**config.mk**
```make
export PLATFORM = ihp-sg13g2
export DESIGN_NAME = pc_sequencer
export DESIGN_NICKNAME = d
export VERILOG_FILES = /design/src/rtl/pc_sequencer.sv
export SDC_FILE = /design/constraint.sdc
export NUM_CORES = 1
export LEC_CHECK = 0
export ABC_CLOCK_PERIOD_IN_PS = 2000
export BUFFER_PORTS_ARGS = -buffer_cell sg13g2_buf_2
export CORE_MARGIN = 22
export CORE_UTILIZATION = 50
export DETAILED_ROUTE_END_ITERATION = 8
export PLACE_DENSITY = 0.83
export SLEW_MARGIN = 20
export SYNTH_ARGS = -nofsm -noshare
export SYNTH_HDL_FRONTEND = slang
export SYNTH_SLANG_ARGS = --single-unit
```
**constraint.sdc**
```tcl
create_clock -name clk -period 2 [get_ports clk]
set_clock_uncertainty 0.15 [all_clocks]
set_input_delay 0 -clock clk [delete_from_list [all_inputs] [get_ports clk]]
set_output_delay 0 -clock clk [all_outputs]
set_load 0.03 [all_outputs]
```
**src/rtl/pc_sequencer.sv**
```systemverilog
// Fetch-address sequencer: picks the next PC from sequential advance, stall hold,
// branch redirect or halt, and squashes IF/ID on every redirect.
module pc_sequencer (
  input  logic        clk,
  input  logic        reset,
  input  logic [63:0] pc,
  output logic [63:0] next_pc,
  input  logic        stall,
  input  logic        br_taken,
  input  logic [63:0] br_target,
  input  logic        halt,
  output logic        flush,
  output logic [1:0]  state,
  output logic        misalign,
  output logic [31:0] fetch_cnt
);

  localparam logic [1:0] S_RUN    = 2'b00;
  localparam logic [1:0] S_STALL  = 2'b01;
  localparam logic [1:0] S_FLUSH  = 2'b10;
  localparam logic [1:0] S_HALTED = 2'b11;

  localparam logic [31:0] CNT_MAX = 32'hFFFF_FFFF;

  logic [1:0]  r_state;
  logic [1:0]  w_state_nxt;
  logic        r_misalign;
  logic [31:0] r_fetch_cnt;
  logic [63:0] w_pc_inc;
  logic [63:0] w_br_aligned;
  logic        w_advance;
  logic        w_redirect;

  function automatic logic [31:0] sat_inc(input logic [31:0] v);
    return (v == CNT_MAX) ? v : v + 32'd1;
  endfunction

  // pc+4 wraps naturally in 64 bits; branch targets are forced word-aligned.
  assign w_pc_inc     = pc + 64'd4;
  assign w_br_aligned = {br_target[63:2], 2'b00};

  // State register
  always_ff @(posedge clk) begin
    if (reset) r_state <= S_RUN;
    else       r_state <= w_state_nxt;
  end

  // Next-state logic
  always_comb begin
    w_state_nxt = r_state;
    case (r_state)
      S_RUN, S_STALL: begin
        if (halt)          w_state_nxt = S_HALTED;
        else if (br_taken) w_state_nxt = S_FLUSH;
        else if (stall)    w_state_nxt = S_STALL;
        else               w_state_nxt = S_RUN;
      end
      S_FLUSH:  w_state_nxt = halt ? S_HALTED : S_RUN;
      default:  w_state_nxt = S_HALTED;
    endcase
  end

  // Mealy outputs; branch input is ignored in FLUSH since it belongs to a squashed instruction.
  always_comb begin
    next_pc    = pc;
    flush      = 1'b0;
    w_advance  = 1'b0;
    w_redirect = 1'b0;
    if (reset) begin
      next_pc = 64'h0;
      flush   = 1'b1;
    end else begin
      case (r_state)
        S_RUN, S_STALL: begin
          if (halt) begin
            next_pc = pc;
          end else if (br_taken) begin
            next_pc    = w_br_aligned;
            flush      = 1'b1;
            w_redirect = 1'b1;
          end else if (!stall) begin
            next_pc   = w_pc_inc;
            w_advance = 1'b1;
          end
        end
        S_FLUSH: begin
          flush = 1'b1;
          if (!halt) begin
            next_pc   = w_pc_inc;
            w_advance = 1'b1;
          end
        end
        default: begin
          next_pc = pc;
        end
      endcase
    end
  end

  always_ff @(posedge clk) begin
    if (reset) begin
      r_misalign  <= 1'b0;
      r_fetch_cnt <= 32'd0;
    end else begin
      if (w_redirect && (br_target[1:0] != 2'b00)) r_misalign <= 1'b1;
      if (w_advance) r_fetch_cnt <= sat_inc(r_fetch_cnt);
    end
  end

  assign state     = r_state;
  assign misalign  = r_misalign;
  assign fetch_cnt = r_fetch_cnt;

endmodule

```
## Word-level counts from Yosys, hierarchy flattened

Index checks and enable logic that the tools add are counted.

- Add/sub/neg operators: 2
- Eq/ne operators: 3
- Mux-type cells: 23
- Bitwise operators: 1
- Reduce and logical (&&, ||, !) cells: 5

Operator list:

| operator | number |
|---|---|
| $mux W64 | 5 |
| $pmux W64 S2 | 1 |
| $add A64 B3 Y64 const B | 1 |
| $add A32 B1 Y32 const B | 1 |
| $eq A32 B32 Y1 const B | 1 |
| $mux W1 | 11 |
| $mux W2 | 3 |
| $pmux W1 S2 | 2 |
| $pmux W2 S2 | 1 |
| $eq A2 B1 Y1 const B | 1 |
| $eq A2 B2 Y1 const B | 1 |
| $logic_not A2 Y1 | 1 |
| $reduce_and A2 Y1 | 1 |
| $reduce_bool A2 Y1 | 1 |
| $reduce_or A2 Y1 | 1 |
| $logic_and A1 B1 Y1 | 1 |
| $not A1 Y1 | 1 |

- Flip-flop bits (word level): 35
- Output and inout port bits: 100

## Depth between registers and ports, before layout

Gate-level depths: netlist (run 1).

- Depth after elaboration: 6
- Mapped depth: 10

## Worst setup path after synthesis (run 1)

No wires, ideal clock.

- Path type: reg2reg
- Start point: reg r_fetch_cnt[1] (netlist: fetch_cnt[1])
- End point: reg r_fetch_cnt[13] (netlist: fetch_cnt[13])
- Arrival time: 1.313 ns
- Slack: 0.416 ns
- Stages on the path, launching flop included: 8
- Path buffers: 1
- Cell sequence: dfrbpq_1 -> and4_1 -> and4_1 -> buf_1 -> nand2_1 -> nor2_1 -> and3_1 -> mux2_1

- Word-level cells in the longest chain between the ends: 3
- Elaborated cells between the ends (all ways): 4
- Classes of those cells: 1 x add/sub; 1 x eq/ne; 1 x bitwise; 1 x reduce/logical

RTL lines:

| what | RTL line | text |
|---|---|---|
| from (decl) | 28 | `logic [31:0] r_fetch_cnt;` |
| from (signal assigned) | 106 | `if (w_advance) r_fetch_cnt <= sat_inc(r_fetch_cnt);` |
| branches (longest 3 deep; another with $add A32 B1 Y32) | -- |  |

Parallel ways; which one is timed is not known.
A chain may end at the register's enable or synchronous reset.

## Final worst setup path (run 1)

- Start point: reg r_state[1] (netlist: state[1])
- End point: out next_pc[30]

- Word-level cells in the longest chain between the ends: 4
- Elaborated cells between the ends (all ways): 6
- Classes of those cells: 2 x eq/ne; 2 x mux; 2 x reduce/logical

RTL lines:

| what | RTL line | text |
|---|---|---|
| from (decl) | 25 | `logic [1:0] r_state;` |
| from (signal assigned) | 45 | `else r_state <= w_state_nxt;` |
| $eq A2 B1 Y1 / $logic_not A2 Y1 (equally long branches) | 73 | `case (r_state)` |
| $reduce_or A2 Y1 | 73 |  |
| $pmux W64 S2 * | 73 |  |
| $mux W64 * | 69 | `if (reset) begin` |
| to (decl) | 7 | `output logic [63:0] next_pc,` |

Every way passes the cells marked *; elsewhere a longest branch is shown, timed or not.

==> out/qor.yml, run 1 <==
timing:
  finalHoldViolCount: 0
  max_freq_ghz: 0.5401
  final-setup-viol-count: 0
  period_needed_ps: 1851
  drv_fanout: 0
  period_share_pct: 92.57
  timing.hold.ws_ps: 74.98
  rsz0062_at_grt: "false"
  fin_tns_setup_ps: 0
  final_max_slew_viol_count: 0
  max-slew-margin-rel_pct: 82.68
  worstMarginPinSlew_ps: 434.4
setup_path:
  slowest_delay_ps: 270
  crit_top_cell: "buf_2"
  path_class: "reg -> out"
  arrival_ps: 1700
  critPathRequiredTime_ps: 1850
  slowest_stage: "dfrbpq_1"
  cp_max_fo: 8
  crit_path_end_kind: "output port"
  crit_path_start_kind: "register"
  path_cells: "nand2b_1, a21o_2, buf_2, buf_1, nor4_1, a21oi_1, o21ai_1, buf_2"
drt:
  wl_per_cell_um: 28.49
  drt-total-wl_um: 27350
  vias: 6186
  ant_nets: 0
  viasPerCell: 6.444
  wl_metal4_um: 2028
  wl_metal2_um: 13540
  top_layer_used: "Metal5"
  wl_metal3_um: 11750
  drc_errors: 0
  dr.first_iter.drc_count: 505
  drt_first_pass_iters: 5
cts:
  clkSinkCount: 35
  cts_buffer_depth: 2
  cts_max_level: 3
  cts_tree: "built"
  cts_buffers: 9
  path_clk_slew_ps: 50
  clk_latency_ps: 220
  cts.root.buffer_cell: "buf_4"
floorplanning:
  taps: 0
  core_area_sq_um: 15100
  start_util_pct: 51.67
  rows: 32
  die-height_um: 168.9
  die_w_um: 168.9
  die_area_sq_um: 28530
  pin_count: 233
synthesis:
  synth_area_leaders: "dfrbpq_1, o21ai_1, nor2_1"
  synth_area_leader_cell: "dfrbpq_1"
  synth_cells: 673
  synth_top_area_share_pct: 21.99
  avgSynthCellArea_sq_um: 11.59
  syn_area_sq_um: 7800
  seq_area_frac_synth_pct: 21.99
  ys_seq_elements: 35
  synth_warnings: 1
  synth_cell_types: 33
global_routing:
  antenna_found_initial: 0
  grt_pass1_vias: 5710
  grt.overflow.total: 0
  grt_start_max_net_pins: 9
  grt_pass1_wl_um: 40700
  track_usage_pct: 12.36
place:
  dpl.hpwl_um: 23510
  place_congestion: 0.6299
  portBuffers: 232
power_and_ir_drop:
  total_power_mw: 1.902
  p_leak_nw: 346.5
  irDropWorstVdd_uv: 2778
  powerDensity_nw_per_um2: 184.8
layout:
  final_common_cell: "buf_2"
  layout.nets: 1090
  drive_gt1_share_pct: 26.46
  final_cell_mix: "buf_2, nor2_1, o21ai_1, nand3_1, buf_1"
  n_antenna_cell: 0
  area_delta_synth_final_pct: 31.98
run:
  cap_viol_max_count: 0
worst_hold_path:
  hold_path.class: "in -> out"
run_status:
  status: "finished, final reports clean"
## cells by family after synthesis
group,after synthesis,share of synthesized area (%)
XOR/XNOR,31,5.770
multiplexers,4,0.9306
flip-flops,35,21.99
AND/OR/NAND/NOR,349,41.55
AO/OA/AOI/OAI,162,20.48
buffers and inverters,91,9.190
other,1,0.09306
## where the power goes
part | internal [mW] | total (mW) | switching (mW)
sequential | 0.951 | 0.956 | 0.00474
combinational | 0.219 | 0.595 | 0.376
clock | 0.173 | 0.351 | 0.179
## synthesized netlist by cell type (all sizes together)
master,number
a21o,10
a21oi,46
a221oi,3
a22oi,42
and2,20
and3,10
and4,16
buf,57
dfrbpq,35
inv,34
mux2,4
nand2,54
nand2b,9
nand3,59
nand3b,4
nand4,37
nor2,76
nor2b,6
nor3,33
nor4,16
o21ai,61
or2,1
or3,5
or4,3
tiehi,1
xnor2,22
xor2,9
## what timing repair did
action | 4_1_cts | 5_1_grt
hold endpoints to repair | 2 | 0
hold buffers | 4 | 0
setup buffers | 0 | 2
setup endpoints to repair | 0 | 23
gates resized for setup | 0 | 5
## final timing paths
path                                                start                   endpoint  slack [ps]  depth (start not counted)
worst max-delay path                  state[1]$_SDFF_PP0_                next_pc[30]         150                          8
worst min-delay path                                pc[0]                 next_pc[0]          70                          3
worst max register to register        state[1]$_SDFF_PP0_      misalign$_SDFFE_PP0P_         330                          6
worst min register to register  fetch_cnt[5]$_SDFFE_PP0P_  fetch_cnt[5]$_SDFFE_PP0P_         150                          2
## sequential cells by signal, indices dropped and copies added, names as in the netlist
signal and flops:
misalign 1, state 2, fetch_cnt 32
## metal layers
metal	global-route usage, %	vias up
Metal2	32.65	2810
Metal5	0	-
Metal4	0.3968	10
Metal3	18.15	385
Metal1	-	2981
## critical path, delay by kind of cell (launching register included)
kind | cells | cell delay [ps]
buffers and inverters | 3 | 440
AND/OR/NAND/NOR | 2 | 390
AO/OA/AOI/OAI | 3 | 380
flip-flops | 1 | 270
## final cells by class
class                   count  area (sq um)
repair buffers            296          2613
inverters                  34         186.9
multi-input cells         546          5369
clock inverters             5         27.22
clock buffers               9         130.6
tie cells                  35         254.0
flip-flops and latches     35          1715
fillers                   833          4801
## per-stage QoR
stage | util [%] | std cells | worst slack, ps | area, sq um
global placement | 66.54 | 940 | 324.0 | 10040
CTS | 68.02 | 958 | 79.47 | 10270
detailed placement | 66.54 | 940 | 203.2 | 10040
global route | 68.20 | 960 | 11.01 | 10290
finish | 68.20 | 960 | 148.6 | 10290
floorplan | - | 707 | 415.5 | 8047
Power figures use the tool's default switching activity.
==> run 2: changes to the inputs <==
Settings changed: CELL_PAD_IN_SITES_DETAIL_PLACEMENT from default to 1, CELL_PAD_IN_SITES_GLOBAL_PLACEMENT from default to 1, CORE_UTILIZATION 50 to 35, PLACE_DENSITY 0.83 to default, PLACE_DENSITY_LB_ADDON from default to 0.1.
==> run 2 against run 1 <==
Effect of this change: via count fell by 4.1%; final cell count fell by 0.94%; critical endpoint is now next_pc[54]; non-clock buffer count fell by 9; sequential share of layout area barely moved; clock power rose by 54%; total power rose by 10%; design area rose by 0.12%; worst hold slack got worse by 27 ps; die area rose by 31%; highest routed layer is now Metal4; worst setup slack improved by 50 ps; wire length rose by 9.4%.
==> out/qor.yml, run 2 (same netlist as run 1, synthesis figures left out) <==
run_status:
  status: "finished, final reports clean"  # unchanged
power_and_ir_drop:
  total_power_mw: 2.099  # was 1.902 mW
  p_leak_nw: 669.5  # was 346.5 nW
  irDropWorstVdd_uv: 2970  # was 2778 uV
  powerDensity_nw_per_um2: 203.6  # was 184.8 nW/um^2
place:
  dpl.hpwl_um: 25950  # was 23510 um
  dp.cells: 935  # was 940
  place_congestion: 0.5860  # was 0.6299
  portBuffers: 232  # unchanged
worst_hold_path:
  hold_path.class: "in -> reg"  # was in -> out
  whs_path_depth: 3  # unchanged
layout:
  drive_gt1_share_pct: 26.71  # was 26.46%
  final_cells: 951  # was 960
  largest_reg_flops: 32  # unchanged
  n_antenna_cell: 0  # unchanged
  layout.nets: 1081  # was 1090
  final_common_cell: "buf_2"  # unchanged
  final_cell_mix: "buf_2, nor2_1, o21ai_1, nand3_1, nand2_1"  # was buf_2, nor2_1, o21ai_1, nand3_1, buf_1
  area_delta_synth_final_pct: 32.15  # was 31.98%
setup_path:
  path_class: "in -> out"  # was reg -> out
  r2r_setup_slack_ps: 290  # was 330 ps
  r2r.worst_path.cells: 6  # unchanged
  crit_path_start_kind: "input port"  # was register
  crit_path_end_kind: "output port"  # unchanged
  cp_max_fo: 7  # was 8
  critPathRequiredTime_ps: 1850  # about the same
  arrival_ps: 1650  # was 1700 ps
timing:
  fin_tns_setup_ps: 0  # unchanged
  period_share_pct: 90.09  # was 92.57%
  max-slew-margin-rel_pct: 83.48  # was 82.68%
  finalHoldViolCount: 0  # unchanged
  final_max_slew_viol_count: 0  # unchanged
  max_freq_ghz: 0.5550  # was 0.5401 GHz
  final-setup-viol-count: 0  # unchanged
  period_needed_ps: 1802  # was 1851 ps
  drv_fanout: 0  # unchanged
  worstMarginPinSlew_ps: 414.2  # was 434.4 ps
  rsz0062_at_grt: "false"  # unchanged
drt:
  drt-total-wl_um: 29930  # was 27350 um
  dr.first_iter.drc_count: 484  # was 505
  drt_first_pass_iters: 5  # unchanged
  ant_nets: 0  # unchanged
  viasPerCell: 6.238  # was 6.444
  wl_metal3_um: 12300  # was 11750 um
  drc_errors: 0  # unchanged
  wl_metal2_um: 16570  # was 13540 um
  vias: 5932  # was 6186
  wl_per_cell_um: 31.47  # was 28.49 um
  wl_metal4_um: 1064  # was 2028 um
global_routing:
  antenna_found_initial: 0  # unchanged
  grt_pass1_vias: 5944  # was 5710
  grt.overflow.total: 0  # unchanged
  track_usage_pct: 10.29  # was 12.36%
  grt_pass1_wl_um: 43440  # was 40700 um
  grt_start_max_net_pins: 9  # unchanged
cts:
  clkSinkCount: 35  # unchanged
  path_clk_slew_ps: 30  # was 50 ps
  cts_tree: "built"  # unchanged
  cts_max_level: 3  # unchanged
  clk_latency_ps: 170  # was 220 ps
  cts_buffer_depth: 2  # unchanged
  cts.root.buffer_cell: "buf_8"  # was buf_4
  cts_buffers: 9  # unchanged
floorplanning:
  die_area_sq_um: 37360  # was 28530 sq um
  start_util_pct: 35.56  # was 51.67%
  die_w_um: 193.3  # was 168.9 um
  taps: 0  # unchanged
  die-height_um: 193.3  # was 168.9 um
  rows: 39  # was 32
  core_area_sq_um: 21940  # was 15100 sq um
  pin_count: 233  # unchanged
run:
  cap_viol_max_count: 0  # unchanged
## run 2: cell types whose count changed in the layout (fill, tap and decap cells not counted)
| cell | before | now |
|---|---|---|
| buf_8 | 0 | 10 |
| inv_1 | 38 | 39 |
| buf_1 | 56 | 48 |
| dlygate4sd3_1 | 4 | 2 |
| inv_2 | 1 | 0 |
| buf_4 | 9 | 0 |
## run 2: critical path: stages
cell and delay, ps:
buf_2 80, nand4_1 250, nor4_2 310, buf_1 170, and4_1 250, nand3_1 200
o21ai_1 140, nand3_1 110, buf_2 130
## run 2: through the flow
step                util (%)  instance area [sq um]  hold slack (ps)  setup WS, ps
floorplan                  -                   8047           -31.28         415.5
global placement       45.72                  10030            76.15         323.9
detailed placement     45.72                  10030            77.40         242.5
CTS                    46.96                  10300            40.49         117.3
global route           46.99                  10310            62.11         34.26
finish                 46.99                  10310            47.75         198.2
## run 2: timing repair
| action | CTS | global route |
|---|---|---|
| setup buffers | 0 | 0 |
| hold endpoints to repair | 1 | 0 |
| endpoints found under the setup margin | 0 | 4 |
| hold buffers | 2 | 0 |
| gates resized for setup | 0 | 2 |
## run 2: path summary, 6_finish.rpt
check	startpoint	end
max	pc[9]	next_pc[54]
min reg2reg	misalign$_SDFFE_PP0P_	misalign$_SDFFE_PP0P_
max reg2reg	fetch_cnt[1]$_SDFFE_PP0P_	fetch_cnt[18]$_SDFFE_PP0P_
min	reset	misalign$_SDFFE_PP0P_
## run 2: report_power, final
group / switching (mW) / internal (mW) / total (mW)
Combinational: 0.383 / 0.216 / 0.599
Clock: 0.202 / 0.337 / 0.540
Sequential: 0.00425 / 0.955 / 0.959
## run 2: area by class of cell
class | instances | area [sq um]
tie cells | 35 | 254.0
clock inverters | 5 | 27.22
repair buffers | 287 | 2546
clock buffers | 9 | 212.3
inverters | 34 | 185.1
multi-input cells | 546 | 5369
flip-flops and latches | 35 | 1715
fillers | 1748 | 11630
## run 2: metal layers
layer   global-route usage, %  part of all wire [%]  vias up
Metal5                      0                     0        -
Metal4                      0                   3.6        0
Metal3                  14.53                    41      155
Metal2                  28.30                    55     2813
Metal1                      -                     -     2964
==> run 3: changes to the inputs <==
Settings changed: RECOVER_POWER from default to 100, REMOVE_ABC_BUFFERS from default to 1.
==> run 3 against run 2 <==
Effect of this change: total power fell by 0.98%; sequential power barely moved; sequential share of layout area grew 0.17 points; first-iteration DRC count decreased by 6.2%; worst setup slack worse by 38 ps; die area unchanged; worst hold slack better by 28 ps; wire length increased by 1.6%; register-to-register slack worse by 50 ps; clock power about the same; largest cell class unchanged.
==> out/qor.yml, run 3 (same netlist as run 1, synthesis figures left out) <==
run_status:
  status: "finished, final reports clean"  # unchanged
floorplanning:
  taps: 0  # unchanged
  die-height_um: 193.3  # unchanged
  die_w_um: 193.3  # unchanged
  die_area_sq_um: 37360  # unchanged
  start_util_pct: 35.56  # unchanged
  rows: 39  # unchanged
  core_area_sq_um: 21940  # unchanged
  pin_count: 233  # unchanged
global_routing:
  grt_start_max_net_pins: 9  # unchanged
  grt_pass1_vias: 6032  # was 5944
  antenna_found_initial: 0  # unchanged
  track_usage_pct: 10.61  # was 10.29%
  top_usage_layer: "Metal2"  # unchanged
  grt_use_metal2_pct: 29.12  # was 28.30%
  metal3_usage_pct: 14.92  # was 14.53%
  grt_pass1_wl_um: 44770  # was 43440 um
  use_metal4_pct: 0.09762  # was 0%
  grt.overflow.total: 0  # unchanged
drt:
  wl_per_cell_um: 31.67  # was 31.47 um
  ant_nets: 0  # unchanged
  drt-total-wl_um: 30400  # was 29930 um
  vias: 5962  # was 5932
  drc_errors: 0  # unchanged
  drt_first_pass_iters: 4  # was 5
  viasPerCell: 6.210  # was 6.238
  dr.first_iter.drc_count: 454  # was 484
power_and_ir_drop:
  powerDensity_nw_per_um2: 203.7  # was 203.6 nW/um^2
  p_leak_nw: 662.4  # was 669.5 nW
  irDropWorstVdd_uv: 2791  # was 2970 uV
layout:
  final_common_cell: "buf_2"  # unchanged
  drive_gt1_share_pct: 17.19  # was 26.71%
  n_antenna_cell: 0  # unchanged
  fillCellCount: 1809  # was 1748
  final_util_pct: 46.51  # was 46.99%
  area_delta_synth_final_pct: 30.80  # was 32.15%
  final_cell_mix: "buf_2, buf_1, nor2_1, o21ai_1, nand3_1"  # was buf_2, nor2_1, o21ai_1, nand3_1, nand2_1
  largest_reg_flops: 32  # unchanged
  layout.nets: 1090  # was 1081
timing:
  fin_tns_setup_ps: 0  # unchanged
  drv_fanout: 0  # unchanged
  finalHoldViolCount: 0  # unchanged
  worstMarginPinSlew_ps: 474.3  # was 414.2 ps
  max_freq_ghz: 0.5436  # was 0.5550 GHz
  timing.hold.ws_ps: 76.04  # was 47.75 ps
  max-slew-margin-rel_pct: 81.08  # was 83.48%
  final-setup-viol-count: 0  # unchanged
  rsz0062_at_grt: "false"  # unchanged
  period_needed_ps: 1840  # was 1802 ps
  final_max_slew_viol_count: 0  # unchanged
  period_share_pct: 91.99  # was 90.09%
run:
  cap_viol_max_count: 0  # unchanged
setup_path:
  path_class: "reg -> out"  # was in -> out
  timing.rr.start: "state[1]$_SDFF_PP0_"  # was fetch_cnt[1]$_SDFFE_PP0P_
  cp_max_fo: 7  # unchanged
  critPathRequiredTime_ps: 1850  # about the same
  crit_path_start_kind: "register"  # was input port
  crit_start: "state[1]$_SDFF_PP0_"  # was pc[9]
  arrival_ps: 1690  # was 1650 ps
  crit_path_end_kind: "output port"  # unchanged
cts:
  cts.root.buffer_cell: "buf_8"  # unchanged
  path_clk_slew_ps: 30  # about the same
  clk_latency_ps: 170  # about the same
  cts_buffer_depth: 2  # unchanged
  clkSinkCount: 35  # unchanged
  cts_buffers: 9  # unchanged
  cts_max_level: 3  # unchanged
  cts_tree: "built"  # unchanged
place:
  dpl.hpwl_um: 26230  # was 25950 um
  place_congestion: 0.5944  # was 0.5860
  portBuffers: 232  # unchanged
worst_hold_path:
  hold_path.class: "in -> reg"  # unchanged
  min-delay-start: "reset"  # unchanged
run 3: cell count changes in the layout (fill, tap and decap cells not counted), sizes merged:
| cell | delta |
|---|---|
| buf | +8 |
| dlygate4sd3 | +1 |
run 3: final cells by class:
| class | instances | area [sq um] | area share, % |
|---|---|---|---|
| Timing Repair Buffer | 296 | 2448 | 23.99 |
| Tie cell | 35 | 254.0 | 2.490 |
| Sequential cell | 35 | 1715 | 16.81 |
| Clock buffer | 9 | 212.3 | 2.081 |
| Clock inverter | 5 | 27.22 | 0.2668 |
| Multi-Input combinational cell | 546 | 5362 | 52.55 |
| Inverter | 34 | 185.1 | 1.814 |
run 3: where the power goes:
part | switching, mW | total, mW | internal (mW)
registers | 0.00413 | 0.959 | 0.955
logic | 0.383 | 0.581 | 0.199
clock network | 0.200 | 0.538 | 0.337
total | 0.586 | 2.08 | 1.49
run 3: through the flow:
| stage | instances | power (mW) | worst slack, ps | instance area (sq um) |
|---|---|---|---|---|
| 5_1_grt | 960 | 2.167 | 19.66 | 10200 |
| 3_3_place_gp | 943 | 1.551 | 249.3 | 10070 |
| 6_report | 960 | 2.078 | 160.2 | 10200 |
| 3_5_place_dp | 943 | 1.564 | 214.3 | 10070 |
| 2_1_floorplan | 650 | 1.247 | -366.9 | 7515 |
| 4_1_cts | 960 | 2.109 | 41.65 | 10360 |
run 3: final timing paths:
check	slack, ps	cells after the start	to
worst min register to register	140	2	misalign$_SDFFE_PP0P_
worst min-delay path	80	3	misalign$_SDFFE_PP0P_
worst max-delay path	160	9	next_pc[58]
worst max register to register	240	7	fetch_cnt[18]$_SDFFE_PP0P_
run 3: metal layers:
metal	vias to the layer above	wire length, um
Metal2	2821	16930
Metal3	154	12530
Metal5	-	0
Metal1	2987	-
Metal4	0	942
run 3: critical path: stages (launching register included):
cell and delay [ps]:
dfrbpq_1 220, buf_1 140, nor3_1 150, a22oi_1 100
inv_1 170, buf_1 210, buf_1 170, a22oi_1 120
o21ai_1 80, buf_2 150
run 3: what timing repair did:
action | in CTS | in global routing
hold buffers | 3 | 0
hold endpoints to repair | 2 | 0
endpoints found under the setup margin | 0 | 7
gates resized for setup | 0 | 2
setup buffers | 0 | 0
